The PDK used here is ASAP7 with modified .lib files: the timing, capacitance and power values were changed, while the .lef, .gds and wire RC files are unchanged. All results below are for the modified .lib, and differ from what the original PDK gives.

[src/rtl/add_sub_pkg.sv]
// Shared types and sizing helpers for the serial adder/subtractor.
package add_sub_pkg;

  typedef enum logic [1:0] {
    IDLE = 2'd0,
    BUSY = 2'd1,
    DONE = 2'd2
  } state_e;

  // Number of CHUNK-bit slices in a WIDTH-bit operand.
  function automatic int unsigned calc_nchunk(input int unsigned width, input int unsigned chunk);
    return width / chunk;
  endfunction

  // Slice index width; never below one bit so a single-slice build still has a register.
  function automatic int unsigned calc_idx_w(input int unsigned nchunk);
    return (nchunk <= 1) ? 1 : $clog2(nchunk);
  endfunction

endpackage

[src/rtl/chunk_adder.sv]
// Combinational CHUNK-bit ripple-carry slice. o_msb_cin is the carry into the
// top bit, used for signed-overflow detection on the most significant slice.
module chunk_adder #(
  parameter int unsigned CHUNK = 4
) (
  input  logic [CHUNK-1:0] i_a,
  input  logic [CHUNK-1:0] i_b,
  input  logic             i_cin,
  output logic [CHUNK-1:0] o_sum,
  output logic             o_cout,
  output logic             o_msb_cin
);

  logic [CHUNK:0] w_c;

  // Ripple the carry from bit 0 upwards.
  always_comb begin
    w_c    = '0;
    o_sum  = '0;
    w_c[0] = i_cin;
    for (int i = 0; i < int'(CHUNK); i++) begin
      o_sum[i]  = i_a[i] ^ i_b[i] ^ w_c[i];
      w_c[i+1]  = (i_a[i] & i_b[i]) | (i_a[i] & w_c[i]) | (i_b[i] & w_c[i]);
    end
  end

  assign o_cout    = w_c[CHUNK];
  assign o_msb_cin = w_c[CHUNK-1];

endmodule

[src/rtl/serial_adder_subtractor.sv]
// Multi-cycle adder/subtractor: CHUNK bits per clock, LSB slice first, behind a
// start/done handshake. Define ADD_SUB_OVERFLOW_EN to add the signed overflow output.
module serial_adder_subtractor
  import add_sub_pkg::*;
#(
  parameter int unsigned WIDTH = 16,
  parameter int unsigned CHUNK = 4
) (
  input  logic             clk,
  input  logic             rst,
  input  logic             start,
  input  logic [WIDTH-1:0] a,
  input  logic [WIDTH-1:0] b,
  input  logic             M,
  output logic             busy,
  output logic             done,
  output logic [WIDTH-1:0] sum,
  output logic             c_out
`ifdef ADD_SUB_OVERFLOW_EN
  ,
  output logic             overflow
`endif
);

  localparam int unsigned NCHUNK = calc_nchunk(WIDTH, CHUNK);
  localparam int unsigned IDX_W  = calc_idx_w(NCHUNK);

  if ((WIDTH % CHUNK) != 0) begin : g_bad_chunk
    $error("serial_adder_subtractor: WIDTH must be an integer multiple of CHUNK");
  end

  state_e             r_state, w_state_next;
  logic [WIDTH-1:0]   r_op_a, r_op_b, r_part, r_sum;
  logic [IDX_W-1:0]   r_idx;
  logic               r_carry, r_c_out;
  logic               w_accept, w_last;
  logic [31:0]        w_base;
  logic [CHUNK-1:0]   w_a_slice, w_b_slice, w_s;
  logic               w_cout, w_msb_cin;
  logic [WIDTH-1:0]   w_part_next;

  assign w_accept = start && ((r_state == IDLE) || (r_state == DONE));
  assign w_last   = (r_idx == IDX_W'(NCHUNK - 1));
  assign w_base   = 32'(r_idx) * CHUNK;

  // Select the current operand slices and splice the new slice into the partial result.
  always_comb begin
    w_a_slice   = r_op_a[w_base +: CHUNK];
    w_b_slice   = r_op_b[w_base +: CHUNK];
    w_part_next = r_part;
    w_part_next[w_base +: CHUNK] = w_s;
  end

  chunk_adder #(
    .CHUNK (CHUNK)
  ) u_chunk_adder (
    .i_a       (w_a_slice),
    .i_b       (w_b_slice),
    .i_cin     (r_carry),
    .o_sum     (w_s),
    .o_cout    (w_cout),
    .o_msb_cin (w_msb_cin)
  );

  // State register.
  always_ff @(posedge clk) begin
    if (rst) r_state <= IDLE;
    else     r_state <= w_state_next;
  end

  // Next-state logic; DONE accepts a new start exactly like IDLE.
  always_comb begin
    w_state_next = r_state;
    unique case (r_state)
      IDLE:    if (w_accept) w_state_next = BUSY;
      BUSY:    if (w_last)   w_state_next = DONE;
      DONE:    w_state_next = w_accept ? BUSY : IDLE;
      default: w_state_next = IDLE;
    endcase
  end

  // Operand latch, per-slice accumulation and result update on the final slice.
  always_ff @(posedge clk) begin
    if (rst) begin
      r_op_a  <= '0;
      r_op_b  <= '0;
      r_part  <= '0;
      r_carry <= 1'b0;
      r_idx   <= '0;
      r_sum   <= '0;
      r_c_out <= 1'b0;
    end else if (w_accept) begin
      // Subtract as a + ~b + 1: invert B and seed the carry with M.
      r_op_a  <= a;
      r_op_b  <= b ^ {WIDTH{M}};
      r_carry <= M;
      r_idx   <= '0;
    end else if (r_state == BUSY) begin
      r_part  <= w_part_next;
      r_carry <= w_cout;
      r_idx   <= r_idx + IDX_W'(1);
      if (w_last) begin
        r_sum   <= w_part_next;
        r_c_out <= w_cout;
      end
    end
  end

`ifdef ADD_SUB_OVERFLOW_EN
  logic r_overflow;

  // Signed overflow captured alongside sum on the completing edge.
  always_ff @(posedge clk) begin
    if (rst)                                r_overflow <= 1'b0;
    else if ((r_state == BUSY) && w_last)   r_overflow <= w_msb_cin ^ w_cout;
  end

  assign overflow = r_overflow;
`else
  logic w_unused_msb_cin;
  assign w_unused_msb_cin = w_msb_cin;
`endif

  assign busy  = (r_state == BUSY);
  assign done  = (r_state == DONE);
  assign sum   = r_sum;
  assign c_out = r_c_out;

endmodule

[config.mk]
export PLATFORM = asap7
export DESIGN_NAME = serial_adder_subtractor
export DESIGN_NICKNAME = d
export VERILOG_FILES = /design/src/rtl/add_sub_pkg.sv /design/src/rtl/chunk_adder.sv /design/src/rtl/serial_adder_subtractor.sv
export SDC_FILE = /design/constraint.sdc
export NUM_CORES = 1
export LEC_CHECK = 0
export BUFFER_PORTS_ARGS = -buffer_cell BUFx2_ASAP7_75t_R
export CORE_MARGIN = 1.2
export CORE_UTILIZATION = 62
export CORNER = WC
export DETAILED_ROUTE_END_ITERATION = 10
export GPL_TIMING_DRIVEN = 1
export PLACE_DENSITY_LB_ADDON = 0.1
export SETUP_SLACK_MARGIN = 15.0
export SYNTH_ARGS = -nofsm -noshare
export SYNTH_HDL_FRONTEND = slang
export SYNTH_SLANG_ARGS = --single-unit
export WC_NLDM_LIB_FILES = /design/modified/asap7sc7p5t_AO_RVT_SS_nldm_211120.lib /design/modified/asap7sc7p5t_INVBUF_RVT_SS_nldm_220122.lib /design/modified/asap7sc7p5t_OA_RVT_SS_nldm_211120.lib /design/modified/asap7sc7p5t_SIMPLE_RVT_SS_nldm_211120.lib /design/modified/asap7sc7p5t_SEQ_RVT_SS_nldm_220123.lib
[constraint.sdc]
# times in ps, capacitances in fF
create_clock -name clk -period 1439 [get_ports clk]
set_input_delay 287.8 -clock clk [delete_from_list [all_inputs] [get_ports clk]]
set_output_delay 287.8 -clock clk [all_outputs]
set_load 0.5 [all_outputs]
[asap7_excerpts/config.mk]
# Excerpt of asap7/config.mk
# A value set with ?= is a default, which the design's own settings replace.
export DONT_USE_CELLS          = *x1p*_ASAP7* *xp*_ASAP7*
export DONT_USE_CELLS          += SDF* ICG*
export MIN_ROUTING_LAYER       ?= M2
export MIN_CLK_ROUTING_LAYER   ?= M4
export MAX_ROUTING_LAYER       ?= M7
[asap7_excerpts/tech.lef]
# Excerpt of asap7/lef/asap7_tech_1x_201209.lef
LAYER M1
  TYPE ROUTING ;
  DIRECTION VERTICAL ;
  PITCH 0.036 ;
  WIDTH 0.018 ;
END M1
LAYER M2
  TYPE ROUTING ;
  DIRECTION HORIZONTAL ;
  WIDTH 0.018 ;
  PITCH 0.045 0.036 ;
END M2
LAYER M3
  TYPE ROUTING ;
  DIRECTION VERTICAL ;
  PITCH 0.036 ;
  WIDTH 0.018 ;
END M3
LAYER M4
  TYPE ROUTING ;
  DIRECTION HORIZONTAL ;
  PITCH 0.048 ;
  WIDTH 0.024 ;
END M4
LAYER M5
  TYPE ROUTING ;
  DIRECTION VERTICAL ;
  PITCH 0.048 ;
  WIDTH 0.024 ;
END M5
LAYER M6
  TYPE ROUTING ;
  DIRECTION HORIZONTAL ;
  PITCH 0.064 ;
  WIDTH 0.032 ;
END M6
LAYER M7
  TYPE ROUTING ;
  DIRECTION VERTICAL ;
  PITCH 0.064 ;
  WIDTH 0.032 ;
  TYPE ROUTING ;
  DIRECTION VERTICAL ;
END M7
# Excerpt of asap7/lef/asap7sc7p5t_28_R_1x_220121a.lef
SITE asap7sc7p5t
  CLASS CORE ;
  SIZE 0.054 BY 0.270 ;
END asap7sc7p5t
[asap7_excerpts/setRC.tcl]
# Excerpt of asap7/setRC.tcl
# Resistance in kohm and capacitance in fF, per um of wire. Final timing uses extracted values instead.
set_layer_rc -layer M2 -resistance 4.62311E-02 -capacitance 1.84542E-01
set_layer_rc -layer M3 -resistance 3.63251E-02 -capacitance 1.53955E-01
set_layer_rc -layer M4 -resistance 2.03083E-02 -capacitance 1.89434E-01
set_layer_rc -layer M5 -resistance 1.93005E-02 -capacitance 1.71593E-01
set_layer_rc -layer M6 -resistance 1.18619E-02 -capacitance 1.76146E-01
set_layer_rc -layer M7 -resistance 1.25311E-02 -capacitance 1.47030E-01
set_wire_rc -signal -resistance 3.23151E-02 -capacitance 1.73323E-01
set_wire_rc -clock -resistance 5.13971E-02 -capacitance 1.44549E-01
[asap7_excerpts/modified/cells.lib]
/* Modified .lib (not the original ASAP7 values) */
/* An excerpt, not the whole library; the values are the modified ones that the flow read. Cells:
   for some kinds of gate, the type with the most instances after synthesis (run 1). It also covers
   part of the worst setup path after layout (run 1). Delay tables are given for some arcs of that
   path, cut to the rows and columns near its slews and loads. The other tables are samples, cut to
   their first index points. Units and nominal conditions, the same in each file, are given once.
   Everything else is left out. */
/* /design/modified/asap7sc7p5t_AO_RVT_SS_nldm_211120.lib (modified) */
library (asap7sc7p5t_AO_RVT_SS_nldm_211120) {
  delay_model : table_lookup;
  capacitive_load_unit (1,ff);
  leakage_power_unit : "1pW";
  time_unit : "1ps";
  voltage_unit : "1V";
  nom_voltage : 0.63;
  lu_table_template (delay_template_7x7_x1) {
    variable_1 : input_net_transition;
    variable_2 : total_output_net_capacitance;
  }
  cell (AOI211x1_ASAP7_75t_R) {
    area : 0.17496;
    leakage_power () {
      value : 972.622;
    }
    pin (Y) {
      direction : output;
      function : "(!A1 * !B * !C) + (!A2 * !B * !C)";
      timing () {
        related_pin : "A1";
        timing_sense : negative_unate;
        timing_type : combinational;
        cell_rise (delay_template_7x7_x1) {
          index_1 ("5, 10, 20");
          index_2 ("0.72, 1.44, 2.88");
          values ( \
            "15.5156, 20.9329, 31.7218", \
            "16.6152, 22.0368, 32.8333", \
            "18.3628, 23.8183, 34.6214" \
          );
        }
      }
    }
    pin (A1) {
      direction : input;
      capacitance : 0.775946;
    }
    pin (A2) {
      direction : input;
      capacitance : 0.859719;
    }
    pin (B) {
      direction : input;
      capacitance : 0.836518;
    }
    pin (C) {
      direction : input;
      capacitance : 0.922497;
    }
  }
}
/* /design/modified/asap7sc7p5t_INVBUF_RVT_SS_nldm_220122.lib (modified) */
library (asap7sc7p5t_INVBUF_RVT_SS_nldm_211120) {
  lu_table_template (delay_template_7x7_x1) {
    variable_1 : input_net_transition;
    variable_2 : total_output_net_capacitance;
  }
  cell (BUFx2_ASAP7_75t_R) {
    area : 0.0729;
    leakage_power () {
      value : 1244.69;
    }
    pin (Y) {
      direction : output;
      function : "A";
      timing () {
        related_pin : "A";
        timing_sense : positive_unate;
        timing_type : combinational;
        cell_rise (delay_template_7x7_x1) {
          index_1 ("20, 40, 80");
          index_2 ("5.76, 11.52, 23.04, 46.08");
          values ( \
            "43.0463, 60.9888, 96.5098, 167.364", \
            "49.6074, 67.4694, 102.999, 173.868", \
            "59.6561, 77.644, 113.057, 183.92" \
          );
        }
        cell_fall (delay_template_7x7_x1) {
          index_1 ("10, 20, 40");
          index_2 ("1.44, 2.88");
          values ( \
            "28.1685, 32.6154", \
            "31.6401, 36.1027", \
            "38.3896, 42.8597" \
          );
        }
      }
    }
    pin (A) {
      direction : input;
      capacitance : 0.633125;
    }
  }
  cell (INVx1_ASAP7_75t_R) {
    area : 0.04374;
    leakage_power () {
      value : 650.585;
    }
    pin (Y) {
      direction : output;
      function : "!A";
      timing () {
        related_pin : "A";
        timing_sense : negative_unate;
        timing_type : combinational;
        cell_fall (delay_template_7x7_x1) {
          index_1 ("160, 320");
          index_2 ("5.76, 11.52");
          values ( \
            "57.5771, 81.4606", \
            "79.3091, 113.121" \
          );
        }
      }
    }
    pin (A) {
      direction : input;
      capacitance : 0.654006;
    }
  }
}
/* /design/modified/asap7sc7p5t_OA_RVT_SS_nldm_211120.lib (modified) */
library (asap7sc7p5t_OA_RVT_SS_nldm_211120) {
  lu_table_template (delay_template_7x7_x1) {
    variable_1 : input_net_transition;
    variable_2 : total_output_net_capacitance;
  }
  power_lut_template (power_template_7x7_x1) {
    variable_1 : input_transition_time;
    variable_2 : total_output_net_capacitance;
  }
  cell (OA211x2_ASAP7_75t_R) {
    area : 0.11664;
    leakage_power () {
      value : 2940.58;
    }
    pin (Y) {
      direction : output;
      function : "(A1 * B * C) + (A2 * B * C)";
      timing () {
        related_pin : "A1";
        timing_sense : positive_unate;
        timing_type : combinational;
        cell_rise (delay_template_7x7_x1) {
          index_1 ("5, 10");
          index_2 ("1.44, 2.88, 5.76");
          values ( \
            "36.3205, 42.5841, 53.0687", \
            "37.6525, 43.9007, 54.398" \
          );
        }
      }
      internal_power () {
        related_pin : "C";
        when : "(!A1 * A2 * B)";
        rise_power (power_template_7x7_x1) {
          index_1 ("5, 10, 20");
          index_2 ("1.44, 2.88, 5.76");
          values ( \
            "0.131226, 0.134665, 0.139554", \
            "0.130609, 0.134058, 0.138992", \
            "0.129522, 0.133245, 0.138111" \
          );
        }
      }
    }
    pin (A1) {
      direction : input;
      capacitance : 0.398216;
    }
    pin (A2) {
      direction : input;
      capacitance : 0.423635;
    }
    pin (B) {
      direction : input;
      capacitance : 0.321149;
    }
    pin (C) {
      direction : input;
      capacitance : 0.330137;
    }
  }
}
/* /design/modified/asap7sc7p5t_SIMPLE_RVT_SS_nldm_211120.lib (modified) */
library (asap7sc7p5t_SIMPLE_RVT_SS_nldm_211120) {
  lu_table_template (delay_template_7x7_x1) {
    variable_1 : input_net_transition;
    variable_2 : total_output_net_capacitance;
  }
  power_lut_template (power_template_7x7_x1) {
    variable_1 : input_transition_time;
    variable_2 : total_output_net_capacitance;
  }
  cell (AND2x2_ASAP7_75t_R) {
    area : 0.08748;
    pin (Y) {
      direction : output;
      function : "(A * B)";
      timing () {
        related_pin : "B";
        timing_sense : positive_unate;
        timing_type : combinational;
        cell_fall (delay_template_7x7_x1) {
          index_1 ("80, 160, 320");
          index_2 ("1.44, 2.88, 5.76");
          values ( \
            "52.0512, 57.0897, 65.2995", \
            "67.3305, 72.7524, 81.4372", \
            "87.5312, 93.6967, 103.125" \
          );
        }
      }
    }
    pin (A) {
      direction : input;
      capacitance : 0.492246;
    }
    pin (B) {
      direction : input;
      capacitance : 0.539427;
    }
  }
  cell (AND4x1_ASAP7_75t_R) {
    area : 0.10206;
    leakage_power () {
      value : 1812.25;
    }
    pin (Y) {
      direction : output;
      function : "(A * B * C * D)";
    }
    pin (A) {
      direction : input;
      capacitance : 0.608367;
    }
    pin (B) {
      direction : input;
      capacitance : 0.562035;
    }
    pin (C) {
      direction : input;
      capacitance : 0.55804;
    }
    pin (D) {
      direction : input;
      capacitance : 0.579129;
    }
  }
  cell (FAx1_ASAP7_75t_R) {
    area : 0.20412;
    leakage_power () {
      value : 3535.11;
    }
    pin (CON) {
      direction : output;
      function : "(!A * !B) + (!A * !CI) + (!B * !CI)";
      timing () {
        related_pin : "A";
        timing_sense : negative_unate;
        timing_type : combinational;
        cell_rise (delay_template_7x7_x1) {
          index_1 ("5, 10, 20");
          index_2 ("0.72, 1.44, 2.88");
          values ( \
            "26.7022, 35.2445, 52.1855", \
            "28.2619, 36.8304, 53.812", \
            "31.0171, 39.6159, 56.5817" \
          );
        }
      }
    }
    pin (SN) {
      direction : output;
      function : "(A * B * !CI) + (A * !B * CI) + (!A * B * CI) + (!A * !B * !CI)";
    }
    pin (A) {
      direction : input;
      capacitance : 2.15222;
    }
    pin (B) {
      direction : input;
      capacitance : 2.35491;
    }
    pin (CI) {
      direction : input;
      capacitance : 1.78701;
    }
  }
  cell (NAND2x1_ASAP7_75t_R) {
    area : 0.08748;
    leakage_power () {
      value : 1325.87;
    }
    pin (Y) {
      direction : output;
      function : "(!A) + (!B)";
      timing () {
        related_pin : "A";
        timing_sense : negative_unate;
        timing_type : combinational;
        cell_rise (delay_template_7x7_x1) {
          index_1 ("5, 10, 20");
          index_2 ("0.72, 1.44");
          values ( \
            "9.05772, 11.9298", \
            "10.0526, 12.9494", \
            "12.1933, 15.0725" \
          );
        }
      }
      internal_power () {
        related_pin : "B";
        rise_power (power_template_7x7_x1) {
          index_1 ("5, 10");
          index_2 ("0.72, 1.44");
          values ( \
            "0.229154, 0.236322", \
            "0.219743, 0.228718" \
          );
        }
      }
    }
    pin (A) {
      direction : input;
      capacitance : 0.887903;
    }
    pin (B) {
      direction : input;
      capacitance : 0.887466;
    }
  }
  cell (NOR2x1_ASAP7_75t_R) {
    area : 0.08748;
    leakage_power () {
      value : 879.144;
    }
    pin (Y) {
      direction : output;
      function : "(!A * !B)";
      timing () {
        related_pin : "A";
        timing_sense : negative_unate;
        timing_type : combinational;
        cell_rise (delay_template_7x7_x1) {
          index_1 ("5, 10");
          index_2 ("0.72, 1.44");
          values ( \
            "11.2952, 15.0618", \
            "12.6172, 16.4117" \
          );
        }
      }
    }
    pin (A) {
      direction : input;
      capacitance : 0.82738;
    }
    pin (B) {
      direction : input;
      capacitance : 0.840976;
    }
  }
  cell (OR4x1_ASAP7_75t_R) {
    area : 0.10206;
    leakage_power () {
      value : 1105.26;
    }
    pin (Y) {
      direction : output;
      function : "(A) + (B) + (C) + (D)";
      timing () {
        related_pin : "A";
        timing_sense : positive_unate;
        timing_type : combinational;
        cell_rise (delay_template_7x7_x1) {
          index_1 ("5, 10");
          index_2 ("0.72, 1.44");
          values ( \
            "10.6333, 13.325", \
            "11.6669, 14.3591" \
          );
        }
      }
    }
    pin (A) {
      direction : input;
      capacitance : 0.520749;
    }
    pin (B) {
      direction : input;
      capacitance : 0.479287;
    }
    pin (C) {
      direction : input;
      capacitance : 0.475502;
    }
    pin (D) {
      direction : input;
      capacitance : 0.493449;
    }
  }
  cell (XOR2x2_ASAP7_75t_R) {
    area : 0.16038;
    leakage_power () {
      value : 4278.99;
    }
    pin (Y) {
      direction : output;
      function : "(A * !B) + (!A * B)";
      timing () {
        related_pin : "A";
        timing_sense : positive_unate;
        timing_type : combinational;
        when : "!B";
        cell_rise (delay_template_7x7_x1) {
          index_1 ("5, 10");
          index_2 ("1.44, 2.88");
          values ( \
            "17.8181, 21.1115", \
            "18.6038, 21.8902" \
          );
        }
      }
    }
    pin (A) {
      direction : input;
      capacitance : 1.0506;
    }
    pin (B) {
      direction : input;
      capacitance : 1.11743;
    }
  }
}
/* /design/modified/asap7sc7p5t_SEQ_RVT_SS_nldm_220123.lib (modified) */
library (asap7sc7p5t_SEQ_RVT_SS_nldm_220123) {
  lu_table_template (delay_template_7x7) {
    variable_1 : input_net_transition;
    variable_2 : total_output_net_capacitance;
  }
  power_lut_template (passive_power_template_7x1) {
    variable_1 : input_transition_time;
  }
  cell (DFFHQNx1_ASAP7_75t_R) {
    area : 0.2916;
    leakage_power () {
      value : 3526.03;
    }
    pin (QN) {
      direction : output;
      function : "IQN";
      timing () {
        related_pin : "CLK";
        timing_sense : non_unate;
        timing_type : rising_edge;
        cell_rise (delay_template_7x7) {
          index_1 ("20, 40, 80");
          index_2 ("0.72, 1.44");
          values ( \
            "58.0169, 63.9692", \
            "63.32, 69.2718", \
            "71.3778, 77.3524" \
          );
        }
      }
    }
    pin (CLK) {
      direction : input;
      capacitance : 0.535966;
      internal_power () {
        when : "(!D * !QN)";
        fall_power (passive_power_template_7x1) {
          index_1 ("5, 10, 20");
          values ( \
            "0.704031, 0.70075, 0.694359" \
          );
        }
      }
    }
    pin (D) {
      direction : input;
      capacitance : 0.629671;
    }
    ff (IQN,IQNN) {
      clocked_on : "CLK";
      next_state : "!D";
    }
  }
}
The following results are with the modified .lib, not the original.
Yosys cells after proc, flatten, opt, wreduce, memory -nomap -nowiden
Cells that the tools add are included.
{"block": "totals", "ff_bits": 70, "latchBits": 0, "mem_bits_rw": 0, "mem_bits_ro": 0, "output_inout_bits": 19, "elab_cells": 64, "mem_count": 0}
{"block": "op_classes", "add_sub_neg": 2, "n_mul": 0, "n_div": 0, "magnitude_cmp": 0, "n_eq_ne": 5, "shifts": 4, "muxes": 7, "bitwise": 30, "reduce_logical": 8}
{"operator": "$neg A4 Y34", "n": 1}
{"operator": "$shift A4 B34 Y16 const A", "n": 1}
{"operator": "$shiftx A4 B34 Y16", "n": 1}
{"operator": "$shiftx A16 B5 Y4", "n": 2}
{"operator": "$bwmux W16", "n": 1}
{"operator": "$xor A16 B16 Y16", "n": 1}
{"operator": "$and A1 B1 Y1", "n": 12}
{"operator": "$or A1 B1 Y1", "n": 8}
{"operator": "$xor A1 B1 Y1", "n": 8}
{"operator": "$pmux W2 S3", "n": 1}
{"operator": "$eq A2 B2 Y1 const B", "n": 2}
{"operator": "$mux W2", "n": 2}
{"operator": "$reduce_and A2 Y1", "n": 2}
{"operator": "$mux W1", "n": 3}
{"operator": "$reduce_and A3 Y1", "n": 1}
{"operator": "$add A2 B1 Y2 const B", "n": 1}
{"operator": "$eq A2 B1 Y1 const B", "n": 1}
{"operator": "$logic_not A2 Y1", "n": 1}
{"operator": "$ne A2 B1 Y1 const B", "n": 1}
{"operator": "$ne A2 B2 Y1 const B", "n": 1}
{"operator": "$reduce_bool A2 Y1", "n": 1}
{"operator": "$reduce_or A2 Y1", "n": 1}
{"operator": "$logic_and A1 B1 Y1", "n": 1}
{"operator": "$logic_or A1 B1 Y1", "n": 1}
{"operator": "$not A1 Y1", "n": 1}

Longest topological paths before layout
Gate-level depths: netlist (run 1).
{"block": "depth", "word_depth": 15, "depth_mapped": 13}

Hierarchy
Synthesis (run 1) repeated with hierarchy kept, for this count alone.
{"block": "hier_totals", "hier_cells": 409, "area_unflattened_um2": 53.931}
{"module": "serial_adder_subtractor", "n_inst": 1, "cells_per_inst": 397, "area_each_um2": 52.648}
{"module": "chunk_adder", "n_inst": 1, "cells_per_inst": 12, "area_each_um2": 1.283}

Worst setup path before layout (run 1)
Ideal clock, no wire load.
{"block": "synth_path", "path_kind": "register to register", "start": "reg r_idx[1]", "end": "reg r_part[11]", "arrival_ps": 581.8, "setup_slack_ps": 850.6, "stages_incl_launch_ff": 13, "path_buffers": 2, "period_less_slack_ps": 588.4, "cell_sequence": "DFFHQNx1 BUFx2 OA211x2 AO21x1 FAx1 INVx1 FAx1 FAx1 INVx1 FAx1 OR5x1 OA211x2 BUFx2"}
{"block": "synth_between", "elab_chain_cells": 13}
{"element": "start, declared", "line_no": "serial_adder_subtractor.sv:34", "text": "logic [IDX_W-1:0] r_idx;"}
{"element": "start signal, assigned", "line_no": "serial_adder_subtractor.sv:101", "text": "r_idx <= r_idx + IDX_W'(1);"}
{"element": "$shiftx A16 B5 Y4, on equally long branches", "line_no": "serial_adder_subtractor.sv:48, serial_adder_subtractor.sv:49"}
{"element": "$and A1 B1 Y1", "line_no": "chunk_adder.sv:23", "text": "w_c[i+1] = (i_a[i] & i_b[i]) | (i_a[i] & w_c[i]) | (i_b[i] & w_c[i]);"}
{"element": "$or A1 B1 Y1 (2 in series)", "line_no": "chunk_adder.sv:23"}
{"element": "$and A1 B1 Y1", "line_no": "chunk_adder.sv:23"}
{"element": "$or A1 B1 Y1 (2 in series)", "line_no": "chunk_adder.sv:23"}
{"element": "$and A1 B1 Y1", "line_no": "chunk_adder.sv:23"}
{"element": "$or A1 B1 Y1 (2 in series)", "line_no": "chunk_adder.sv:23"}
{"element": "$xor A1 B1 Y1", "line_no": "chunk_adder.sv:22", "text": "o_sum[i] = i_a[i] ^ i_b[i] ^ w_c[i];"}
{"element": "$shiftx A4 B34 Y16", "line_no": "serial_adder_subtractor.sv:51", "text": "w_part_next[w_base +: CHUNK] = w_s;"}
{"element": "$bwmux W16 (*)", "line_no": "serial_adder_subtractor.sv:51"}
{"element": "end signal, assigned", "line_no": "serial_adder_subtractor.sv:99", "text": "r_part <= w_part_next;"}
{"element": "end, declared", "line_no": "serial_adder_subtractor.sv:33", "text": "logic [WIDTH-1:0] r_op_a, r_op_b, r_part, r_sum;"}
Every way passes the cells marked *; elsewhere a longest branch is shown, timed or not.
A chain may end at the register's enable or synchronous reset.

Worst setup path in the final report (run 1)
{"block": "layout_path", "start": "reg r_state[1]", "end": "out done"}
{"block": "layout_between", "elab_chain_cells": 1}
{"element": "start, declared", "line_no": "serial_adder_subtractor.sv:32", "text": "state_e r_state, w_state_next;"}
{"element": "start signal, assigned", "line_no": "serial_adder_subtractor.sv:68", "text": "else r_state <= w_state_next;"}
{"element": "$eq A2 B2 Y1", "line_no": "serial_adder_subtractor.sv:125", "text": "assign done = (r_state == DONE);"}
{"element": "end, declared", "line_no": "serial_adder_subtractor.sv:16", "text": "output logic done,"}
No other way between the ends.

Use of the excerpt's cells after synthesis (run 1)
{"lib_cell": "DFFHQNx1", "n": 66, "area_um2": 19.246}
{"lib_cell": "OA211x2", "n": 50, "area_um2": 5.832}
{"lib_cell": "NAND2x1", "n": 44, "area_um2": 3.849}
{"lib_cell": "INVx1", "n": 43, "area_um2": 1.881}
{"lib_cell": "BUFx2", "n": 41, "area_um2": 2.989}
{"lib_cell": "AOI211x1", "n": 22, "area_um2": 3.849}
{"lib_cell": "XOR2x2", "n": 16, "area_um2": 2.566}
{"lib_cell": "AND4x1", "n": 16, "area_um2": 1.633}
{"lib_cell": "OR4x1", "n": 6, "area_um2": 0.612}
{"lib_cell": "NOR2x1", "n": 5, "area_um2": 0.437}
{"lib_cell": "FAx1", "n": 4, "area_um2": 0.816}
{"lib_cell": "AND2x2", "n": 4, "area_um2": 0.350}
{"lib_cell": "other types (18)", "n": 76, "area_um2": 8.267}
{"lib_cell": "all cells", "n": 393, "area_um2": 52.328}

Slew, load and delay along the final worst setup path (run 1)
With extracted wires. A load is pins plus wire; the timer also models wire resistance, so a delay can differ from the table's value at that load.
{"block": "layout_path_start", "path_kind": "register to output", "launch_clk_at_ps": 101.4}
{"lib_cell": "DFFHQNx1", "arc": "CLK->QN", "edge_in_out": "rise->rise", "input_wire_delay_ps": 0.0, "input_slew_ps": 60.5, "load_cap_fF": 0.67, "cell_delay_ps": 67.0, "t_out_ps": 168.4}
{"lib_cell": "BUFx2", "arc": "A->Y", "edge_in_out": "rise->rise", "input_wire_delay_ps": 0.0, "input_slew_ps": 20.8, "load_cap_fF": 22.04, "cell_delay_ps": 89.7, "t_out_ps": 258.2}
{"lib_cell": "INVx1", "arc": "A->Y", "edge_in_out": "rise->fall", "input_wire_delay_ps": 8.6, "input_slew_ps": 168.3, "load_cap_fF": 9.55, "cell_delay_ps": 73.8, "t_out_ps": 340.5}
{"lib_cell": "AND2x2", "arc": "B->Y", "edge_in_out": "fall->fall", "input_wire_delay_ps": 0.4, "input_slew_ps": 93.7, "load_cap_fF": 0.82, "cell_delay_ps": 52.4, "t_out_ps": 393.4}
{"lib_cell": "BUFx2", "arc": "A->Y", "edge_in_out": "fall->fall", "input_wire_delay_ps": 0.1, "input_slew_ps": 17.2, "load_cap_fF": 0.61, "cell_delay_ps": 28.1, "t_out_ps": 421.6}
{"block": "layout_capture", "arrival_ps": 421.6, "required_time_ps": 1151.2, "setup_slack_ps": 729.6}

The following results are with the modified .lib, not the original.
==> results of run 1 <==
[cell families after synthesis]
family          after synthesis  synth area share [%]
compound gates               89                  22.7
buf+inv                     117                  15.7
flops                        66                  36.8
simple gates                101                  18.4
xor+xnor                     16                  4.90
fa+ha+maj                     4                  1.56
[worst paths after layout]
path                             endpoint  cells after the start       start  slack [ps]
worst max-delay path                 done                      4  r_state[1]         730
worst min-delay path               sum[3]                      1      sum[3]          65
worst max register to register  r_part[3]                     12    r_idx[0]         737
worst min register to register     sum[3]                      1      sum[3]          65
[critical path, stage by stage (launching register included)]
cell and delay (ps):
DFFHQNx1 67, BUFx2 90, INVx1 74, AND2x2 52, BUFx2 28
[routing by layer]
metal  GRT usage (%)  share of wire [%]  up-vias
M1                 -                  -     1299
M2              16.0                 38     1727
M3              14.8                 50      130
M4              2.90                7.6       41
M5              3.45                4.3        0
M6                 0                  0        0
M7                 0                  0        -
[Yosys cell counts]
master	instances	area share, %
AND3x1	3	0.50
OR5x1	4	0.89
AO21x1	6	1.0
AND2x2	4	0.67
AND5x1	8	1.8
DFFHQNx1	66	37
AO31x2	2	0.89
AND2x4	1	0.28
AND4x1	16	3.1
FAx1	4	1.6
BUFx6f	1	0.28
NAND2x2	1	0.28
NOR2x1	5	0.84
OR4x1	6	1.2
BUFx4f	3	0.67
BUFx12f	2	1.0
AOI211x1	22	7.4
AOI21x1	3	0.67
BUFx3	26	4.3
NAND2x1	44	7.4
OA211x2	50	11
OR3x1	4	0.67
XOR2x2	16	4.9
OR2x2	5	0.84
BUFx2	41	5.7
INVx1	43	3.6
OAI21x1	4	0.89
INVx2	1	0.11
AO33x2	1	0.28
OA31x2	1	0.42
[power groups by stage]
stage               sequential (mW)  clock (mW)  combinational [mW]
floorplan                    0.0759           0              0.0187
global placement             0.0764           0              0.0175
detailed placement           0.0764           0              0.0177
CTS                          0.0736      0.0345              0.0177
global route                 0.0738      0.0361              0.0186
finish                       0.0736      0.0343              0.0177
[metrics by stage]
step | total power [mW] | instances | setup WS [ps] | hold slack, ps | utilization [%]
final | 0.126 | 458 | 730 | 64.8 | 66.3
after global routing | 0.128 | 458 | 705 | 67.7 | 66.3
after CTS | 0.126 | 458 | 735 | 65.6 | 66.3
after detailed placement | 0.0941 | 442 | 752 | 66.0 | 64.0
after global placement | 0.0940 | 442 | 757 | 66.3 | 64.0
after floorplan | 0.0946 | 393 | 851 | 63.6 | -
[flip-flops by register name (all words and copies together) (netlist names)]
name / cells
r_op_a: 16
r_op_b: 16
sum: 16
r_part: 12
r_idx: 2
r_state: 2
c_out: 1
r_carry: 1
[area by class of cell]
cell class,count,area (µm²)
multi-input cells,210,24.9
well taps,66,1.92
repair buffers,56,4.08
clock inverters,1,0.0729
fillers,459,27.4
inverters,44,1.94
flip-flops and latches,66,19.2
clock buffers,15,1.81
==> qor.csv, run 1 <==
stage,metric,value,unit
clocking,CTS sink cnt,66,
cells_and_area,highest-count cells in the layout ignoring fill and taps,"DFFHQNx1, BUFx2, OA211x2",
power_and_ir_drop,sequential share of power,58.6,%
cells_and_area,share of cells above drive strength 1,39.3,%
floorplan,die width,11.6,µm
power_and_ir_drop,combinational share of power,14.1,%
power_and_ir_drop,clock share of power,27.3,%
drt,M4 WL post-DR,61,µm
sta,RSZ-0062 raised after global routing,no,
synth,sequential fraction of the synthesis area,36.8,%
place,RD Place Congestion,0.556,
clocking,CTS tree,built,
clocking,CTS root buf,BUFx2,
floorplan,site row count,33,
global_routing,first-pass GRT wire length,1360,µm
clocking,worst skew pair latency,101,ps
drt,via count,3197,
drt,Antenna Violating Nets Remaining,0,
clocking,postcts setup bufs,0,
worst_setup_path,crit path DAT,422,ps
global_routing,All-Layer GR Usage,7.56,%
clocking,Num CTS Buffers,9,
cells_and_area,Finished Cell Area,53.9,µm²
global_routing,vias in the first global route,3084,
drt,vias per cell,6.98,
place,DP Area,52.1,µm²
sta,Fin Setup TNS,0,ps
sta,"Slew Viols, Final",0,
sta,Worst-Margin Slew,247,ps
power_and_ir_drop,P per Cell Area,2330,nW/µm²
floorplan,chip height,11.6,µm
sta,Fin. Hold Viols,0,
sta,Final min period,709,ps
worst_setup_path,critical-path maximum fanout,31,
floorplan,Initial Util,64.4,%
synth,Yosys warning total,1,
power_and_ir_drop,Switch Pwr,27.7,µW
drt,Initial DRT Pass Iterations,4,
clocking,Max clock buf depth,2,
worst_hold_path,Hold Path Class,reg2reg,
sta,Finish-stage setup viols,0,
place,Post-DP HPWL,550,µm
clocking,Worst-path clk slew,60,ps
floorplan,DIE AREA,134,µm²
clocking,H-tree levels,3,
floorplan,core box area,81.3,µm²
drt,DR WL M3,399,µm
power_and_ir_drop,switch share,22.0,%
worst_setup_path,Setup Crit Path Kind,reg2out,
synth,Mapped Nets,433,
sta,fin crit share,49.3,%
drt,drt wl/cell,1.76,µm
clocking,"Gates resized, CTS repair",0,
floorplan,io pins,55,
worst_setup_path,Critical Path Sink Type,primary output,
cells_and_area,Layout Area Growth over Synthesis,3.06,%
synth,Syn Area/Cell,0.133,µm²
outcome,run status,"finished, final reports clean",
synth,synth unique cells,30,
synth,Yosys reg bits,66,
clocking,hold buffer count at cts,0,
drt,Detailed Route Iter0 Violations,114,
synth,Synth Cell Area,52.3,µm²
worst_setup_path,Worst Path Required,1151,ps
power_and_ir_drop,leakage power,645,nW
cells_and_area,layout net count,427,
power_and_ir_drop,peak supply drop,0.000620,V
power_and_ir_drop,P_int,97.3,µW
drt,wl on M2,308,µm
place,port bufs,54,
sta,f_max,1.41,GHz
drt,final wirelength,805,µm
worst_setup_path,startpoint types,register,
flow_run,Max Cap Viol,0,
sta,clock skew,11.3,ps
synth,Syn Inst Count,393,
drt,# DRC,0,
global_routing,GRT overflow,0,
sta,Slew HR,22.7,%
global_routing,largest net degree at the start of global routing,67,
cells_and_area,n_diodes,0,
Power figures use the tool's default switching activity.
==> run 2: changes to the inputs <==
--- a/config.mk
+++ b/config.mk
@@ -5,9 +5,10 @@
 export SDC_FILE = /design/constraint.sdc
 export NUM_CORES = 1
 export LEC_CHECK = 0
+export ABC_AREA = 1
 export BUFFER_PORTS_ARGS = -buffer_cell BUFx2_ASAP7_75t_R
 export CORE_MARGIN = 1.2
-export CORE_UTILIZATION = 62
+export CORE_UTILIZATION = 53
 export CORNER = WC
 export DETAILED_ROUTE_END_ITERATION = 10
 export GPL_TIMING_DRIVEN = 1
==> constraint.sdc (replaced) <==
# times in ps, capacitances in fF
create_clock -name clk -period 630 [get_ports clk]
set_input_delay 126 -clock clk [delete_from_list [all_inputs] [get_ports clk]]
set_output_delay 126 -clock clk [all_outputs]
set_load 0.5 [all_outputs]
The following results are with the modified .lib, not the original.
==> run 2 against run 1 <==
Cell area is 14% higher. Synthesized cell count is 9.9% higher. Clock skew is 0.98 ps lower. Critical path depth is 10 higher. Die area is 19% higher.
==> qor.csv, run 2 <==
stage,metric,value,unit,change
sta,f_max,1.78,GHz,
worst_setup_path,startpoint types,register,,
synth,Synth top area share,34.6,%,-2.2 points
floorplan,io pins,55,,unchanged
sta,RSZ-0062 raised after global routing,no,,
floorplan,die width,12.6,µm,+9.1%
synth,Mapped Nets,472,,+9.0%
global_routing,All-Layer GR Usage,7.15,%,-0.41 points
power_and_ir_drop,sequential share of power,55.0,%,-3.6 points
sta,Slew HR,18.1,%,-4.7 points
cells_and_area,n_diodes,0,,unchanged
floorplan,chip height,12.6,µm,+9.1%
power_and_ir_drop,P per Cell Area,5020,nW/µm²,+120%
drt,vias per cell,5.93,,-15%
synth,"area leader, netlist",DFFHQNx1,,
synth,commonest cells in the netlist,"INVx1, DFFHQNx1, NAND2x1",,
worst_hold_path,Hold Path Class,in2reg,,
worst_setup_path,Setup Crit Path Kind,reg2reg,,
worst_setup_path,critical-path maximum fanout,6,,-81%
floorplan,DIE AREA,160,µm²,+19%
clocking,CTS sink cnt,66,,unchanged
cells_and_area,Layout fillers,549,,+20%
sta,Finish-stage setup viols,0,,unchanged
sta,"Slew Viols, Final",0,,unchanged
global_routing,grt M3 use,14.6,%,-0.24 points
floorplan,core box area,101,µm²,+25%
synth,Syn Area/Cell,0.129,µm²,-3.3%
worst_setup_path,FF-to-FF Start,r_idx[0],,
worst_setup_path,cell count of the worst reg-to-reg path,14,,+2
sta,Setup WS post-layout,69.2,ps,-660 ps
worst_setup_path,r2r endpoint,sum[7],,
synth,largest cells by area after synthesis,"DFFHQNx1, NAND2x1, AOI21x1, NOR2x1, INVx1",,
sta,Final min period,561,ps,
global_routing,M4 global-route usage,2.28,%,-0.62 points
synth,synth unique cells,24,,-20%
power_and_ir_drop,P_int,232,µW,+140%
clocking,Worst-path clk slew,60,ps,about the same
power_and_ir_drop,leakage power,675,nW,+4.6%
place,worst slack at placement,30.4,ps,-722 ps
clocking,worst skew pair latency,101,ps,about the same
synth,sequential fraction of the synthesis area,34.6,%,-2.2 points
worst_hold_path,hold path start,a[8],,
place,RD Place Congestion,0.562,,+1.1%
global_routing,vias in the first global route,3372,,+9.3%
global_routing,M2 GRT Util,14.6,%,-1.4 points
global_routing,first-pass GRT wire length,1500,µm,+10%
sta,Worst-Margin Slew,262,ps,+14.9 ps
sta,fin crit share,89.0,%,
power_and_ir_drop,Switch Pwr,76.2,µW,+170%
worst_setup_path,Critical Path Sink Type,register,,
drt,final wirelength,873,µm,+8.4%
synth,Yosys warning total,1,,unchanged
clocking,CTS root buf,BUFx2,,
sta,Fin Setup TNS,0,ps,unchanged
synth,ys async rst share,0,%,unchanged
synth,Yosys reg bits,66,,unchanged
worst_hold_path,Hold EP,r_op_a[8],,
flow_run,Max Cap Viol,0,,unchanged
clocking,H-tree levels,3,,unchanged
place,port bufs,54,,unchanged
floorplan,site row count,37,,+12%
drt,Detailed Route Iter0 Violations,70,,-39%
synth,Syn Inst Count,432,,+9.9%
cells_and_area,share of cells above drive strength 1,26.7,%,-13 points
clocking,Max clock buf depth,2,,unchanged
sta,clock skew,10.3,ps,-0.985 ps
worst_setup_path,R2R Setup Slk,69,ps,-668 ps
clocking,CTS tree,built,,
place,Post-DP HPWL,661,µm,+20%
drt,# DRC,0,,unchanged
worst_hold_path,Hold Crit Depth,3,,+2
power_and_ir_drop,switch share,24.7,%,+2.6 points
drt,Antenna Violating Nets Remaining,0,,unchanged
synth,Post-synth top flop,DFFHQNx1,,
floorplan,Initial Util,54.8,%,-9.5 points
global_routing,GRT Max-Usage Layer,M2,,
drt,drt wl/cell,1.56,µm,-11%
synth,Synth Cell Area,55.6,µm²,+6.2%
global_routing,largest net degree at the start of global routing,62,,-7.5%
cells_and_area,layout net count,521,,+22%
drt,Initial DRT Pass Iterations,2,,-2
global_routing,GRT overflow,0,,unchanged
worst_setup_path,crit path DAT,642,ps,+220 ps
drt,via count,3323,,+3.9%
cells_and_area,"most common cell after layout, fill and taps aside",BUFx2,,
sta,Fin. Hold Viols,0,,unchanged
clocking,"Gates resized, CTS repair",0,,unchanged
power_and_ir_drop,combinational share of power,17.8,%,+3.7 points
power_and_ir_drop,clock share of power,27.2,%,about the same
cells_and_area,Layout Area Growth over Synthesis,10.6,%,
clocking,Num CTS Buffers,9,,unchanged
cells_and_area,highest-count cells in the layout ignoring fill and taps,"BUFx2, INVx1, DFFHQNx1",,
worst_setup_path,Worst Path Required,711,ps,-440 ps
synth,most common cell in the netlist,INVx1,,
outcome,run status,"finished, final reports clean",,
power_and_ir_drop,peak supply drop,0.00223,V,+260%
## run 2: cell count changes after synthesis, moves of 12 or more
cell	delta
INVx1	+24
BUFx2	-34
OAI22x1	+12
AOI211x1	-22
OA211x2	-50
NAND3x1	+12
AND4x1	-16
AOI21x1	+39
NOR2x1	+40
NAND2x1	+18
OAI21x1	+21
BUFx3	-19
## run 2: logic make-up (layout without fill, tap and decap cells)
group           count (synthesis)  in the layout  synth area share, %
xor+xnor                       16             16                 4.62
simple gates                  144            144                 26.1
flops                          66             66                 34.6
buf+inv                        98            152                 11.3
compound gates                104            104                 21.8
fa+ha+maj                       4              4                 1.47
## run 2: power groups by stage
stage / registers (mW) / clock network, mW / logic (mW)
3_3_place_gp: 0.176 / 0 / 0.0543
4_1_cts: 0.170 / 0.0851 / 0.0548
6_report: 0.170 / 0.0841 / 0.0550
5_1_grt: 0.170 / 0.0885 / 0.0580
2_1_floorplan: 0.175 / 0 / 0.0495
3_5_place_dp: 0.176 / 0 / 0.0547
## run 2: area by class of cell
type	count	area (µm²)	share of cell area, %
multi-input cells	268	30.0	48.9
flip-flops and latches	66	19.2	31.3
repair buffers	66	4.90	7.97
inverters	70	3.11	5.05
well taps	74	2.16	3.51
clock buffers	16	2.04	3.32
## run 2: what timing repair did
| item | in CTS | in global routing |
|---|---|---|
| hold endpoints to repair | 0 | 0 |
| setup buffers | 0 | 1 |
| endpoints found under the setup margin | 0 | 6 |
| hold buffers | 0 | 0 |
## run 2: critical path: stages (launching register included)
cell	delay, ps
DFFHQNx1	102
NOR2x1	52
AOI22x1	27
NAND2x1	15
FAx1	33
INVx1	22
FAx1	54
FAx1	42
INVx1	22
FAx1	69
BUFx3	43
NAND3x1	11
NAND2x1	16
NOR2x1	17
NOR2x2	15
## run 2: worst max path at each step
stage          startpoint      end  slack (ps)  cells after the start
4_1_cts          r_idx[0]  sum[11]          17                     13
3_5_place_dp     r_idx[0]  sum[11]          30                     15
3_3_place_gp     r_idx[0]   sum[7]          36                     15
5_1_grt          r_idx[0]  sum[11]          47                     16
2_1_floorplan    r_idx[1]  sum[11]          26                     16
6_report         r_idx[0]   sum[7]          69                     14
## run 2: metrics by stage
step           area, µm²  utilization, %  power (mW)  hold WS [ps]  std cells
2_1_floorplan       55.6               -       0.225          58.5        432
3_5_place_dp        59.4            58.5       0.231          61.3        543
5_1_grt             61.5            60.6       0.317          41.4        560
6_report            61.5            60.6       0.309          50.6        560
4_1_cts             61.4            60.6       0.310          46.7        559
3_3_place_gp        59.4            58.5       0.230          60.5        543
## run 2: routing by layer
| layer | share of wire (%) | vias to the layer above | wire (µm) |
|---|---|---|---|
| M3 | 51 | 102 | 449 |
| M6 | 0 | 0 | 0 |
| M2 | 38 | 1749 | 333 |
| M4 | 5.4 | 43 | 47 |
| M1 | - | 1429 | - |
| M5 | 4.9 | 0 | 43 |
| M7 | 0 | - | 0 |
